[config.mk]
export PLATFORM = asap7
export DESIGN_NAME = psum_mem_arbiter_flat
export DESIGN_NICKNAME = d
export VERILOG_FILES = /design/src/rtl/psum_mem_arbiter_if.sv /design/src/rtl/psum_mem_arbiter.sv /design/src/flat_wrapper.sv
export SDC_FILE = /design/constraint.sdc
export NUM_CORES = 1
export LEC_CHECK = 0
export CAP_MARGIN = 20
export CORE_MARGIN = 1
export CORE_UTILIZATION = 65
export CORNER = BC
export DETAILED_ROUTE_END_ITERATION = 8
export DONT_BUFFER_PORTS = 1
export GPL_TIMING_DRIVEN = 0
export HOLD_SLACK_MARGIN = 2.0
export PLACE_DENSITY = 0.9
export SYNTH_ARGS = -nofsm -noshare
export SYNTH_HDL_FRONTEND = slang
export SYNTH_SLANG_ARGS = --single-unit
[constraint.sdc]
# times in ps, capacitances in fF
create_clock -name clk -period 750 [get_ports clk]
set_clock_uncertainty 15 [all_clocks]
set_input_delay 150 -clock clk [delete_from_list [all_inputs] [get_ports clk]]
set_output_delay 150 -clock clk [all_outputs]
set_load 5 [all_outputs]
[src/rtl/psum_mem_arbiter_if.sv]
// Bundle of the controller, host and memory-side signals of the partial-sum memory arbiter.
// Handshake: req/we/addr/wdata form the request and are held until gnt; an access happens in a cycle with req && gnt. rvalid is a one-cycle pulse with no back-pressure.
interface psum_mem_arbiter_if #(
  parameter int ADDR_W = 20,
  parameter int DATA_W = 32
);
  logic              ctrl_req;
  logic              ctrl_we;
  logic [ADDR_W-1:0] ctrl_addr;
  logic [DATA_W-1:0] ctrl_wdata;
  logic              ctrl_gnt;
  logic              ctrl_rvalid;
  logic [DATA_W-1:0] ctrl_rdata;

  logic              host_req;
  logic              host_we;
  logic [ADDR_W-1:0] host_addr;
  logic [DATA_W-1:0] host_wdata;
  logic              host_gnt;
  logic              host_rvalid;
  logic [DATA_W-1:0] host_rdata;

  logic              mem_en;
  logic              mem_we;
  logic [ADDR_W-1:0] mem_addr;
  logic [DATA_W-1:0] mem_wdata;
  logic [DATA_W-1:0] mem_rdata;

  logic [31:0]       ctrl_stall_cnt;
  logic              dbg_state;
  logic [7:0]        dbg_wait_cnt;

  modport slave (
    input  ctrl_req, ctrl_we, ctrl_addr, ctrl_wdata,
    input  host_req, host_we, host_addr, host_wdata,
    input  mem_rdata,
    output ctrl_gnt, ctrl_rvalid, ctrl_rdata,
    output host_gnt, host_rvalid, host_rdata,
    output mem_en, mem_we, mem_addr, mem_wdata,
    output ctrl_stall_cnt, dbg_state, dbg_wait_cnt
  );

  modport master (
    output ctrl_req, ctrl_we, ctrl_addr, ctrl_wdata,
    output host_req, host_we, host_addr, host_wdata,
    output mem_rdata,
    input  ctrl_gnt, ctrl_rvalid, ctrl_rdata,
    input  host_gnt, host_rvalid, host_rdata,
    input  mem_en, mem_we, mem_addr, mem_wdata,
    input  ctrl_stall_cnt, dbg_state, dbg_wait_cnt
  );
endinterface

[src/rtl/psum_mem_arbiter.sv]
// Single-port partial-sum memory arbiter: controller has priority, host is forced
// through after MAX_WAIT consecutive refusals; read data is steered back to its issuer.
module psum_mem_arbiter #(
  parameter int ADDR_W   = 20,
  parameter int DATA_W   = 32,
  parameter int MAX_WAIT = 8
) (
  input  logic              clk,
  input  logic              arst_in,
  psum_mem_arbiter_if.slave bus
);

  typedef enum logic {
    CTRL_PRIO   = 1'b0,
    HOST_FORCED = 1'b1
  } state_t;

  localparam logic [7:0] WAIT_LAST = 8'(MAX_WAIT - 1);

  state_t            state;
  logic [7:0]        wait_cnt;
  logic              rd_owner_valid;
  logic              rd_owner;
  logic [31:0]       stall_cnt;

  logic              ctrl_gnt;
  logic              host_gnt;
  logic              mem_en;
  logic              mem_we;
  logic [ADDR_W-1:0] mem_addr;
  logic [DATA_W-1:0] mem_wdata;

  // Grants are held low during reset so nothing reaches the memory.
  always_comb begin
    ctrl_gnt = 1'b0;
    host_gnt = 1'b0;
    if (!arst_in) begin
      if (state == HOST_FORCED) begin
        host_gnt = bus.host_req;
        ctrl_gnt = bus.ctrl_req && !bus.host_req;
      end else begin
        ctrl_gnt = bus.ctrl_req;
        host_gnt = bus.host_req && !bus.ctrl_req;
      end
    end
  end

  always_comb begin
    mem_en    = ctrl_gnt || host_gnt;
    mem_we    = 1'b0;
    mem_addr  = '0;
    mem_wdata = '0;
    if (ctrl_gnt) begin
      mem_we    = bus.ctrl_we;
      mem_addr  = bus.ctrl_addr;
      mem_wdata = bus.ctrl_wdata;
    end else if (host_gnt) begin
      mem_we    = bus.host_we;
      mem_addr  = bus.host_addr;
      mem_wdata = bus.host_wdata;
    end
  end

  always_ff @(posedge clk or posedge arst_in) begin
    if (arst_in) begin
      state          <= CTRL_PRIO;
      wait_cnt       <= 8'd0;
      rd_owner_valid <= 1'b0;
      rd_owner       <= 1'b0;
      stall_cnt      <= 32'd0;
    end else begin
      if (state == CTRL_PRIO) begin
        if (bus.host_req && !host_gnt && wait_cnt == WAIT_LAST) state <= HOST_FORCED;
      end else begin
        if (host_gnt || !bus.host_req) state <= CTRL_PRIO;
      end

      // A withdrawn host request loses its accumulated wait.
      if (host_gnt || !bus.host_req) begin
        wait_cnt <= 8'd0;
      end else if (state == CTRL_PRIO && wait_cnt != WAIT_LAST) begin
        wait_cnt <= wait_cnt + 8'd1;
      end

      rd_owner_valid <= mem_en && !mem_we;
      rd_owner       <= host_gnt;

      if (bus.ctrl_req && !ctrl_gnt && stall_cnt != 32'hFFFF_FFFF) begin
        stall_cnt <= stall_cnt + 32'd1;
      end
    end
  end

  assign bus.ctrl_gnt       = ctrl_gnt;
  assign bus.host_gnt       = host_gnt;
  assign bus.mem_en         = mem_en;
  assign bus.mem_we         = mem_we;
  assign bus.mem_addr       = mem_addr;
  assign bus.mem_wdata      = mem_wdata;
  assign bus.ctrl_rvalid    = rd_owner_valid && !rd_owner;
  assign bus.host_rvalid    = rd_owner_valid && rd_owner;
  assign bus.ctrl_rdata     = (rd_owner_valid && !rd_owner) ? bus.mem_rdata : '0;
  assign bus.host_rdata     = (rd_owner_valid && rd_owner) ? bus.mem_rdata : '0;
  assign bus.ctrl_stall_cnt = stall_cnt;
  assign bus.dbg_state      = state;
  assign bus.dbg_wait_cnt   = wait_cnt;

endmodule

[src/flat_wrapper.sv]
// flat-port wrapper written by rule: the top's interface ports become plain ports
module psum_mem_arbiter_flat 
#(
  parameter int ADDR_W   = 20,
  parameter int DATA_W   = 32,
  parameter int MAX_WAIT = 8
)
  (clk, arst_in, bus_ctrl_req, bus_ctrl_we, bus_ctrl_addr, bus_ctrl_wdata, bus_host_req, bus_host_we, bus_host_addr, bus_host_wdata, bus_mem_rdata, bus_ctrl_gnt, bus_ctrl_rvalid, bus_ctrl_rdata, bus_host_gnt, bus_host_rvalid, bus_host_rdata, bus_mem_en, bus_mem_we, bus_mem_addr, bus_mem_wdata, bus_ctrl_stall_cnt, bus_dbg_state, bus_dbg_wait_cnt);
  psum_mem_arbiter_if #(.ADDR_W(ADDR_W), .DATA_W(DATA_W)) bus_i ();
  input  logic clk;
  input  logic arst_in;
  input wire logic [$bits(bus_i.ctrl_req)-1:0] bus_ctrl_req;
  input wire logic [$bits(bus_i.ctrl_we)-1:0] bus_ctrl_we;
  input wire logic [$bits(bus_i.ctrl_addr)-1:0] bus_ctrl_addr;
  input wire logic [$bits(bus_i.ctrl_wdata)-1:0] bus_ctrl_wdata;
  input wire logic [$bits(bus_i.host_req)-1:0] bus_host_req;
  input wire logic [$bits(bus_i.host_we)-1:0] bus_host_we;
  input wire logic [$bits(bus_i.host_addr)-1:0] bus_host_addr;
  input wire logic [$bits(bus_i.host_wdata)-1:0] bus_host_wdata;
  input wire logic [$bits(bus_i.mem_rdata)-1:0] bus_mem_rdata;
  output wire logic [$bits(bus_i.ctrl_gnt)-1:0] bus_ctrl_gnt;
  output wire logic [$bits(bus_i.ctrl_rvalid)-1:0] bus_ctrl_rvalid;
  output wire logic [$bits(bus_i.ctrl_rdata)-1:0] bus_ctrl_rdata;
  output wire logic [$bits(bus_i.host_gnt)-1:0] bus_host_gnt;
  output wire logic [$bits(bus_i.host_rvalid)-1:0] bus_host_rvalid;
  output wire logic [$bits(bus_i.host_rdata)-1:0] bus_host_rdata;
  output wire logic [$bits(bus_i.mem_en)-1:0] bus_mem_en;
  output wire logic [$bits(bus_i.mem_we)-1:0] bus_mem_we;
  output wire logic [$bits(bus_i.mem_addr)-1:0] bus_mem_addr;
  output wire logic [$bits(bus_i.mem_wdata)-1:0] bus_mem_wdata;
  output wire logic [$bits(bus_i.ctrl_stall_cnt)-1:0] bus_ctrl_stall_cnt;
  output wire logic [$bits(bus_i.dbg_state)-1:0] bus_dbg_state;
  output wire logic [$bits(bus_i.dbg_wait_cnt)-1:0] bus_dbg_wait_cnt;
  assign bus_i.ctrl_req = bus_ctrl_req;
  assign bus_i.ctrl_we = bus_ctrl_we;
  assign bus_i.ctrl_addr = bus_ctrl_addr;
  assign bus_i.ctrl_wdata = bus_ctrl_wdata;
  assign bus_i.host_req = bus_host_req;
  assign bus_i.host_we = bus_host_we;
  assign bus_i.host_addr = bus_host_addr;
  assign bus_i.host_wdata = bus_host_wdata;
  assign bus_i.mem_rdata = bus_mem_rdata;
  assign bus_ctrl_gnt = bus_i.ctrl_gnt;
  assign bus_ctrl_rvalid = bus_i.ctrl_rvalid;
  assign bus_ctrl_rdata = bus_i.ctrl_rdata;
  assign bus_host_gnt = bus_i.host_gnt;
  assign bus_host_rvalid = bus_i.host_rvalid;
  assign bus_host_rdata = bus_i.host_rdata;
  assign bus_mem_en = bus_i.mem_en;
  assign bus_mem_we = bus_i.mem_we;
  assign bus_mem_addr = bus_i.mem_addr;
  assign bus_mem_wdata = bus_i.mem_wdata;
  assign bus_ctrl_stall_cnt = bus_i.ctrl_stall_cnt;
  assign bus_dbg_state = bus_i.dbg_state;
  assign bus_dbg_wait_cnt = bus_i.dbg_wait_cnt;
  psum_mem_arbiter #(.ADDR_W(ADDR_W), .DATA_W(DATA_W), .MAX_WAIT(MAX_WAIT)) u_core (.clk(clk), .arst_in(arst_in), .bus(bus_i));
endmodule
Word-level counts from Yosys, hierarchy flattened
Cells that the tools add are included.

storage, ports and cells
  register bits after elaboration = 43

cells by class
  mux-type cells = 17
  $add $sub $neg = 2
  equal/unequal tests = 3
  bitwise logic cells = 1
  reduce and logical (&&, ||, !) cells = 19

operators by type and width
  operator               count
  $mux 32                4
  $mux 20                2
  $add 32x1->32 const B  1
  $ne 32x32->1 const B   1
  $mux 8                 2
  $logic_and 1x1->1      10
  $mux 1                 9
  $add 8x1->8 const B    1
  $eq 8x3->1 const B     1
  $ne 8x3->1 const B     1
  $logic_not 1->1        6
  $logic_or 1x1->1       2
  $reduce_bool 2->1      1
  $not 1->1              1

Longest topological paths before layout
Gate-level depths: netlist of the first run.

  word-level depth = 9
  depth in mapped cells = 7
  mapped depth without buffers = 5

Worst setup path before layout of the first run
Ideal clock, no wire load.

  kind = input-to-output
  start point = input port arst_in
  end point = output port bus_mem_wdata[22]
  stages = 5
  setup slack = 225.9 ps
  arrival time = 359.1 ps
  path buffers = 2
  path through = INVx1 OA21x2 BUFx2 BUFx2 AO32x1

on the way
  cells in the longest elaborated chain, start to end = 3
  elaborated cells between the ends (all ways) = 4
  classes of those cells = 4 x mux

RTL lines
  item             RTL line                text
  start, declared  flat_wrapper.sv:11      input logic arst_in;
  $mux 1           psum_mem_arbiter.sv:37  if (!arst_in) begin
  $mux 32          psum_mem_arbiter.sv:57  end else if (host_gnt) begin
  $mux 32 (*)      psum_mem_arbiter.sv:53  if (ctrl_gnt) begin
  end, declared    flat_wrapper.sv:30      output wire logic [$bits(bus_i.mem_wdata)-1:0] bus_mem_wdata;

Mark *: on every way between the ends. The rest lies on a longest branch, timed or not.

Worst setup path after layout of the first run
  start point = input port arst_in
  end point = output port bus_mem_wdata[8]

Same word-level chain as after synthesis.

==> results of run 1 <==
[stage by stage]
step | std cells | area (µm²)
after floorplan | 418 | 50.0
after CTS | 490 | 52.9
after detailed placement | 482 | 52.2
after global placement | 480 | 51.8
after global routing | 490 | 52.9
final | 490 | 52.9
[synth_stat cells, types with 4 or more instances]
library cell | number | area [µm²]
AND2x2 | 38 | 3.32
AND3x1 | 43 | 3.76
AND4x1 | 6 | 0.612
AO32x1 | 53 | 6.18
BUFx2 | 32 | 2.33
DFFASRHQNx1 | 43 | 16.3
INVx1 | 47 | 2.06
NOR2x1 | 5 | 0.437
NOR3x1 | 5 | 0.802
OR2x2 | 4 | 0.350
OR3x1 | 18 | 1.57
OR3x2 | 5 | 0.510
OR4x1 | 15 | 1.53
OR5x1 | 9 | 1.05
XNOR2x2 | 27 | 4.33
[path summary, 6_finish.rpt]
kind | startpoint | slack [ps] | end | depth (start not counted)
worst max register to register | u_core.bus.ctrl_stall_cnt[5] | 482 | u_core.bus.ctrl_stall_cnt[22] | 6
max in group asynchronous | arst_in | 524 | u_core.bus.ctrl_stall_cnt[23] | 3
worst min register to register | u_core.bus.ctrl_stall_cnt[31] | 26 | u_core.bus.ctrl_stall_cnt[31] | 1
min in group asynchronous | arst_in | 107 | u_core.bus.dbg_wait_cnt[2] | 1
worst min-delay path | u_core.bus.ctrl_stall_cnt[31] | 26 | u_core.bus.ctrl_stall_cnt[31] | 1
worst max-delay path | arst_in | 228 | bus_mem_wdata[8] | 6
[routing by layer]
| layer | GRT usage [%] | routed length, µm |
|---|---|---|
| M4 | 22.4 | 501 |
| M7 | 0 | 0 |
| M6 | 3.54 | 34 |
| M5 | 13.7 | 264 |
| M3 | 29.9 | 668 |
| M2 | 27.3 | 367 |
[final cells by class]
| type | instances | area share [%] |
|---|---|---|
| Tap cell | 62 | 3.42 |
| Tie cell | 43 | 3.55 |
| Timing Repair Buffer | 2 | 0.661 |
| Sequential cell | 43 | 30.8 |
| Inverter | 47 | 3.88 |
| Multi-Input combinational cell | 252 | 51.6 |
| Clock buffer | 8 | 1.40 |
| Buffer | 33 | 4.68 |
[cells in the final DEF, fill, tap and decap left out, drive strengths merged]
cell type	count
NAND2	2
AND5	3
AO32	53
NOR3	5
OAI21	3
AND3	43
AOI21	3
BUF	43
OR5	9
AND4	6
OR4	18
AO21	3
AND2	38
TIEHI	43
OR3	23
XNOR2	30
NOR2	5
OA21	3
DFFASRHQN	43
AOI211	1
INV	47
OR2	4
[power by group]
group	switching, mW	internal, mW
registers	0.0143	0.0841
clock network	0.0279	0.0214
logic	0.0723	0.0322
total	0.115	0.138
[flip-flops by register name (all words and copies together) (netlist names)]
register / flops
u_core.rd_owner_valid: 1
u_core.bus.dbg_wait_cnt: 8
u_core.bus.dbg_state: 1
u_core.bus.ctrl_stall_cnt: 32
u_core.rd_owner: 1
[cell families after synthesis]
group	after synthesis
simple gates	156
other cells	1
flops	43
compound gates	66
xor+xnor	30
buf+inv	80
[worst register-to-register path: stages, from the launching register on]
cell and delay, ps:
DFFASRHQNx1 60, OR4x1 34, BUFx6f 17, OR4x1 39, OR4x1 40, OR5x1 39, XNOR2x1 10
==> results.json, run 1 <==
{
  "drc": 0,
  "crit_required_ps": 585,
  "path_common_cell": "BUFx2",
  "area_growth_pct": 9.83,
  "cts-root-buf": "BUFx2",
  "path_buf_inv": 4,
  "slew_viol_final": 0,
  "postCtsHoldBufs": 0,
  "netlist_instances": 376,
  "max_stage_delay_ps": 52,
  "drive_gt1_share_pct": 28.7,
  "power_density_nw_per_um2": 4770,
  "syn_area_um2": 48.2,
  "ys_ff_latch": 43,
  "ir_drop_v": 0.00122,
  "slowest_stage": "INVx1",
  "worstPathArrival_ps": 357,
  "cts_tree": "built",
  "num_antenna_cells": 0,
  "synth_simple_gate_area_share_pct": 30.8,
  "seqCellArea_um2": 16.3,
  "core-area_um2": 71.4,
  "finalWirelength_mm": 1.84,
  "fin_ws_ps": 228,
  "fin_crit_ps": 522,
  "num_vias": 4472,
  "grt_usage_pct": 18.7,
  "path_cells": "INVx1, BUFx10, OA21x2, BUFx2, BUFx2, AO32x1",
  "hpwl_mm": 1.59,
  "yosysWarningCount": 1,
  "worst_slew_pin_slew_ps": 123,
  "ys_types": 26,
  "htree_levels": 2,
  "n_fill_cell": 385,
  "grt_pass1_wl_mm": 2.51,
  "grt_max_degree": 20,
  "timing.fmax_ghz": 1.91,
  "first_global_vias": 4207,
  "row_count": 31,
  "routedWlPerCell_um": 3.75,
  "min_path_type": "reg2reg",
  "dr.pass1.iters": 4,
  "routabilityCongestion": 0.596,
  "path_clk_slew_ps": 29,
  "setup_tns_ps": 0,
  "cts_sinks": 43,
  "startpoint_type": "primary input",
  "p_leak_nw": 28.3,
  "syn_area_per_cell_um2": 0.128,
  "drt_iter0_drc": 153,
  "post-cts-setup-buffers": 0,
  "hold_ws_ps": 26.3,
  "cts_buffers": 5,
  "clk_latency_ps": 41,
  "initial_utilization_pct": 67.5,
  "min_period_over_period_pct": 69.7,
  "clockBufferDepth": 2,
  "viasPerCell": 9.13,
  "portBuffers": 0,
  "cp_max_fo": 19,
  "ios": 305,
  "crit_path_end_kind": "primary output",
  "cts_resized": 0,
  "cpLargestDelayFamily": "buffers and inverters",
  "rsz0062_at_grt": "false",
  "fin_util_pct": 74.1,
  "die_w_um": 10.6,
  "synth-adder-area-share_pct": 0,
  "synth_comb_area_leader": "simple AND/OR/NAND/NOR gates",
  "nets": 569,
  "overflow": 0,
  "drv_cap": 0,
  "relSlewSlack_pct": 61.5,
  "dieArea_um2": 113,
  "outcome": "finished, final reports clean",
  "synth_xor_area_share_pct": 10.1,
  "synth-async-reset-ratio_pct": 100,
  "finalPower_uw": 252,
  "path_class": "in2out",
  "die_h_um": 10.6,
  "ys_seq_area_share_pct": 33.8,
  "place_ws_ps": 231,
  "postRouteAntennaNets": 0,
  "synth_ff_type": "DFFASRHQNx1",
  "setup_viol_count_final": 0,
  "multiInputGateArea_um2": 27.3,
  "hold_violations": 0,
  "synth_compound_area_share_pct": 15.8
}
Power figures use the tool's default switching activity.
==> inputs of run 2 (changes only) <==
Settings changed: CORE_UTILIZATION 65 to 64, PLACE_DENSITY 0.9 to 0.88.
Clock period 750 ps to 500 ps, I/O delays scaled along.
==> results.json, run 2 (same netlist as run 1, synthesis figures left out) <==
{
  "portBuffers": 0,
  "slew_viol_final": 0,
  "rsz0062_at_grt": "false",
  "relSlewSlack_pct": 80.6,
  "postRouteAntennaNets": 0,
  "row_count": 31,
  "post-cts-setup-buffers": 0,
  "drc": 0,
  "num_vias": 4495,
  "initial_utilization_pct": 66.6,
  "dr.pass1.iters": 4,
  "holdPathStages": 1,
  "worstReg2RegEnd": "u_core.bus.ctrl_stall_cnt[22]",
  "core-area_um2": 72.3,
  "fin_ws_ps": 84.2,
  "final_common_cell": "AO32x1",
  "finalWirelength_mm": 1.88,
  "grt_usage_pct": 19.0,
  "reg2reg_slack_ps": 232,
  "cp_max_fo": 22,
  "dieArea_um2": 114,
  "min_from": "u_core.bus.ctrl_stall_cnt[31]",
  "fin_util_pct": 73.4,
  "timing.fmax_ghz": 2.41,
  "reg2reg_from": "u_core.bus.ctrl_stall_cnt[5]",
  "clk_latency_ps": 41,
  "hold_violations": 0,
  "drive_gt1_share_pct": 28.7,
  "worst_slew_pin_slew_ps": 62.0,
  "crit_required_ps": 385,
  "setup_viol_count_final": 0,
  "n_fill_cell": 360,
  "hold_ws_ps": 25.7,
  "cts-root-buf": "BUFx2",
  "cts_tree": "built",
  "largest_register_ffs": 32,
  "grt_pass1_wl_mm": 2.53,
  "setup_tns_ps": 0,
  "die_h_um": 10.7,
  "first_global_vias": 3997,
  "ir_drop_v": 0.00234,
  "num_antenna_cells": 0,
  "startpoint_type": "primary input",
  "grt_max_degree": 23,
  "cts_buffers": 5,
  "min_path_type": "reg2reg",
  "min_period_over_period_pct": 83.2,
  "ios": 305,
  "area_growth_pct": 10.2,
  "drt_iter0_drc": 165,
  "place_ws_ps": 90.2,
  "clockBufferDepth": 2,
  "routedWlPerCell_um": 3.83,
  "path_class": "in2out",
  "fin_cells": 490,
  "p_leak_nw": 28.5,
  "drv_cap": 0,
  "outcome": "finished, final reports clean",
  "whs_endpoint": "u_core.bus.ctrl_stall_cnt[31]",
  "viasPerCell": 9.17,
  "cts_resized": 0,
  "htree_levels": 2,
  "postCtsHoldBufs": 0,
  "overflow": 0,
  "power_density_nw_per_um2": 7170,
  "fin_crit_ps": 416,
  "reg2reg_depth": 6,
  "crit_path_end_kind": "primary output",
  "dp_cells": 482,
  "mostFrequentLayoutCells": "AO32x1, INVx1, AND3x1, DFFASRHQNx1, TIEHIx1",
  "routabilityCongestion": 0.612,
  "worstPathArrival_ps": 301,
  "cts_sinks": 43,
  "hpwl_mm": 1.63,
  "die_w_um": 10.7,
  "nets": 569,
  "path_clk_slew_ps": 28
}
[run 2: cell type report]
class / count / area (µm²) / share of cell area (%)
plain buffers: 33 / 2.48 / 4.67
repair buffers: 2 / 0.496 / 0.933
flip-flops and latches: 43 / 16.3 / 30.7
multi-input cells: 252 / 27.3 / 51.4
well taps: 62 / 1.81 / 3.40
inverters: 47 / 2.06 / 3.87
tie cells: 43 / 1.88 / 3.54
clock buffers: 8 / 0.787 / 1.48
[run 2: worst max-delay path, stage by stage]
cell	delay, ps
INVx1	28
BUFx12	32
BUFx12f	18
OA21x2	23
BUFx2	24
BUFx2	27
AO32x1	37
[run 2: metal layers]
metal  part of all wire, %  global-route usage [%]  vias up  wire length [µm]
M5                      15                    14.7       10               278
M1                       -                       -     1429                 -
M6                     2.0                    3.73        6                37
M7                       0                       0        -                 0
M3                      34                    27.4      646               631
M4                      28                    21.3      227               531
M2                      21                    31.7     2177               395
[run 2: metrics by stage]
step                area, µm²  total power, mW
finish                   53.1            0.381
global route             53.1            0.389
CTS                      53.1            0.378
detailed placement       52.3            0.306
global placement         51.8            0.303
floorplan                50.0            0.290
[run 2: how the worst max path moves through the flow]
stage               startpoint           endpoint
global placement       arst_in  bus_mem_wdata[13]
global route           arst_in  bus_mem_wdata[13]
floorplan              arst_in  bus_mem_wdata[22]
detailed placement     arst_in  bus_mem_wdata[13]
CTS                    arst_in  bus_mem_wdata[13]
finish                 arst_in  bus_mem_wdata[17]
[run 2: report_power, final]
| part | switching [mW] | internal [mW] |
|---|---|---|
| logic | 0.108 | 0.0487 |
| clock network | 0.0421 | 0.0341 |
| registers | 0.0223 | 0.126 |
==> inputs of run 3 (changes only) <==
Settings changed: ABC_AREA from default to 1.
Clock period 500 ps to 430 ps, I/O delays scaled along.
==> results.json, run 3 <==
{
  "area_growth_pct": 8.45,
  "grt_pass1_wl_mm": 3.00,
  "outcome": "finished, final reports clean",
  "mostFrequentLayoutCells": "NOR2x1, NAND2x1, INVx1",
  "dieArea_um2": 142,
  "yosysWarningCount": 1,
  "netlist_instances": 521,
  "cts_tree": "built",
  "min_period_over_period_pct": 83.6,
  "ios": 305,
  "routabilityCongestion": 0.716,
  "place_ws_ps": 74.4,
  "fin_ws_ps": 70.5,
  "drive_gt1_share_pct": 22.7,
  "reg2reg_from": "u_core.bus.ctrl_stall_cnt[8]",
  "min_path_type": "in2async",
  "crit_required_ps": 329,
  "path_class": "in2out",
  "path_buf_inv": 4,
  "ys_seq_area_share_pct": 25.9,
  "core-area_um2": 96.1,
  "path_cells": "INVx1, BUFx12f, AND3x1, BUFx2, BUFx2, AO22x1",
  "clockBufferDepth": 2,
  "synth_ff_type": "DFFASRHQNx1",
  "power_density_nw_per_um2": 7970,
  "synth_commonest_cells": "NOR2x1, NAND2x1, INVx1",
  "cts-root-buf": "BUFx2",
  "synth_area_leaders": "DFFASRHQNx1, AO22x1, NOR2x1",
  "postCtsHoldBufs": 0,
  "fin_crit_ps": 360,
  "drc": 0,
  "first_global_vias": 4743,
  "relSlewSlack_pct": 74.3,
  "largest_register_ffs": 32,
  "cts_resized": 0,
  "hold_violations": 0,
  "ir_drop_v": 0.00264,
  "rsz0062_at_grt": "false",
  "grt_usage_pct": 18.3,
  "path_common_cell": "BUFx2",
  "portBuffers": 0,
  "cp_max_fo": 21,
  "path_clk_slew_ps": 33,
  "synth_largest_area_cell": "DFFASRHQNx1",
  "initial_utilization_pct": 65.4,
  "viasPerCell": 8.23,
  "crit_path_end_kind": "primary output",
  "nets": 714,
  "synth.most_common_cell": "NOR2x1",
  "cts_buffers": 5,
  "cts_sinks": 43,
  "startpoint_type": "primary input",
  "dr.pass1.iters": 4,
  "cpLargestDelayFamily": "buffers and inverters",
  "slowest_stage": "AO22x1",
  "grt_max_degree": 22,
  "grt-busiest-layer": "M2",
  "syn_area_um2": 62.8,
  "drv_cap": 0,
  "num_antenna_cells": 0,
  "row_count": 36,
  "finalWirelength_mm": 2.25,
  "num_vias": 5311,
  "yosysTopAreaCellShare_pct": 25.9,
  "htree_levels": 2,
  "synth-async-reset-ratio_pct": 100,
  "drt_iter0_drc": 72,
  "final_common_cell": "NOR2x1",
  "die_w_um": 11.9,
  "slew_viol_final": 0,
  "finalPower_uw": 543,
  "clk_latency_ps": 44,
  "routedWlPerCell_um": 3.49,
  "timing.fmax_ghz": 2.78,
  "worst_slew_pin_slew_ps": 82.3,
  "hpwl_mm": 2.00,
  "syn_area_per_cell_um2": 0.121,
  "p_leak_nw": 35.6,
  "post-cts-setup-buffers": 0,
  "overflow": 0,
  "max_stage_delay_ps": 42,
  "ys_ff_latch": 43,
  "ys_types": 25,
  "postRouteAntennaNets": 0,
  "die_h_um": 11.9,
  "crit_start": "arst_in",
  "grtUsagem4_pct": 26.6,
  "m3_usage_pct": 28.2,
  "grtUsagem2_pct": 32.0,
  "setup_viol_count_final": 0,
  "fin_util_pct": 70.9,
  "worstPathArrival_ps": 259
}
-- run 3: cell count changes in the layout (fill, tap and decap cells not counted), sizes merged, moves of 16 or more --
cell / before / now
AO22: 0 / 53
AO32: 53 / 0
INV: 47 / 65
NAND2: 2 / 82
NOR2: 5 / 83
OAI21: 3 / 19
OR3: 23 / 0
OR4: 18 / 0
XNOR2: 30 / 0
XOR2: 0 / 22
-- run 3: kinds of logic (layout without fill, tap and decap cells) --
kind of cell / Yosys count / count (layout) / synth area share (%)
AND/OR/NAND/NOR: 270 / 270 / 41.7
AO/OA/AOI/OAI: 95 / 95 / 18.6
buffers and inverters: 90 / 100 / 8.10
flip-flops: 43 / 43 / 25.9
XOR/XNOR: 22 / 22 / 5.61
other: 1 / 43 / 0.0696
-- run 3: worst paths after layout --
kind / slack [ps] / end / cells past startpoint
min: 21 / u_core.bus.dbg_wait_cnt[3] / 1
max reg2reg: 184 / u_core.bus.ctrl_stall_cnt[7] / 8
max in group asynchronous: 312 / u_core.bus.ctrl_stall_cnt[21] / 3
max: 70 / bus_mem_wdata[30] / 6
min reg2reg: 25 / u_core.bus.dbg_wait_cnt[2] / 1
min in group clk: 25 / u_core.bus.dbg_wait_cnt[2] / 1
-- run 3: area by class of cell --
type / instances / area [µm²]
Buffer: 26 / 2.25
Clock buffer: 7 / 0.773
Clock inverter: 1 / 0.0729
Fill cell: 508 / 27.9
Inverter: 64 / 2.84
Multi-Input combinational cell: 387 / 41.4
Sequential cell: 43 / 16.3
Tap cell: 72 / 2.10
Tie cell: 43 / 1.88
Timing Repair Buffer: 2 / 0.525
-- run 3: routing by layer --
metal | vias up | part of all wire (%) | wire (µm)
M1 | 1737 | - | -
M2 | 2587 | 23 | 514
M3 | 779 | 35 | 776
M4 | 188 | 34 | 754
M5 | 20 | 7.8 | 176
M6 | 0 | 1.2 | 26
M7 | - | 0 | 0
-- run 3: per-stage QoR --
stage / setup TNS [ps] / hold slack [ps] / cells / instance area [µm²]
floorplan: 0 / 23.2 / 563 / 64.7
global placement: -42.7 / 24.2 / 635 / 66.8
detailed placement: 0 / 24.4 / 637 / 67.3
CTS: 0 / 22.5 / 645 / 68.1
global route: 0 / 21.1 / 645 / 68.1
finish: 0 / 20.6 / 645 / 68.1
-- run 3: power by group --
group	switching [mW]	leakage (nW)	internal, mW
Clock	0.0541	0.647	0.0435
Sequential	0.0430	4.55	0.138
Combinational	0.187	30.4	0.0770
-- run 3: worst register-to-register path, stage by stage (launching register included) --
cell	delay, ps
DFFASRHQNx1	63
NOR2x2	21
NAND2x1	20
NOR2x1	22
AND2x4	21
NAND2x2	16
BUFx6f	21
NAND2x1	10
XOR2x2	24
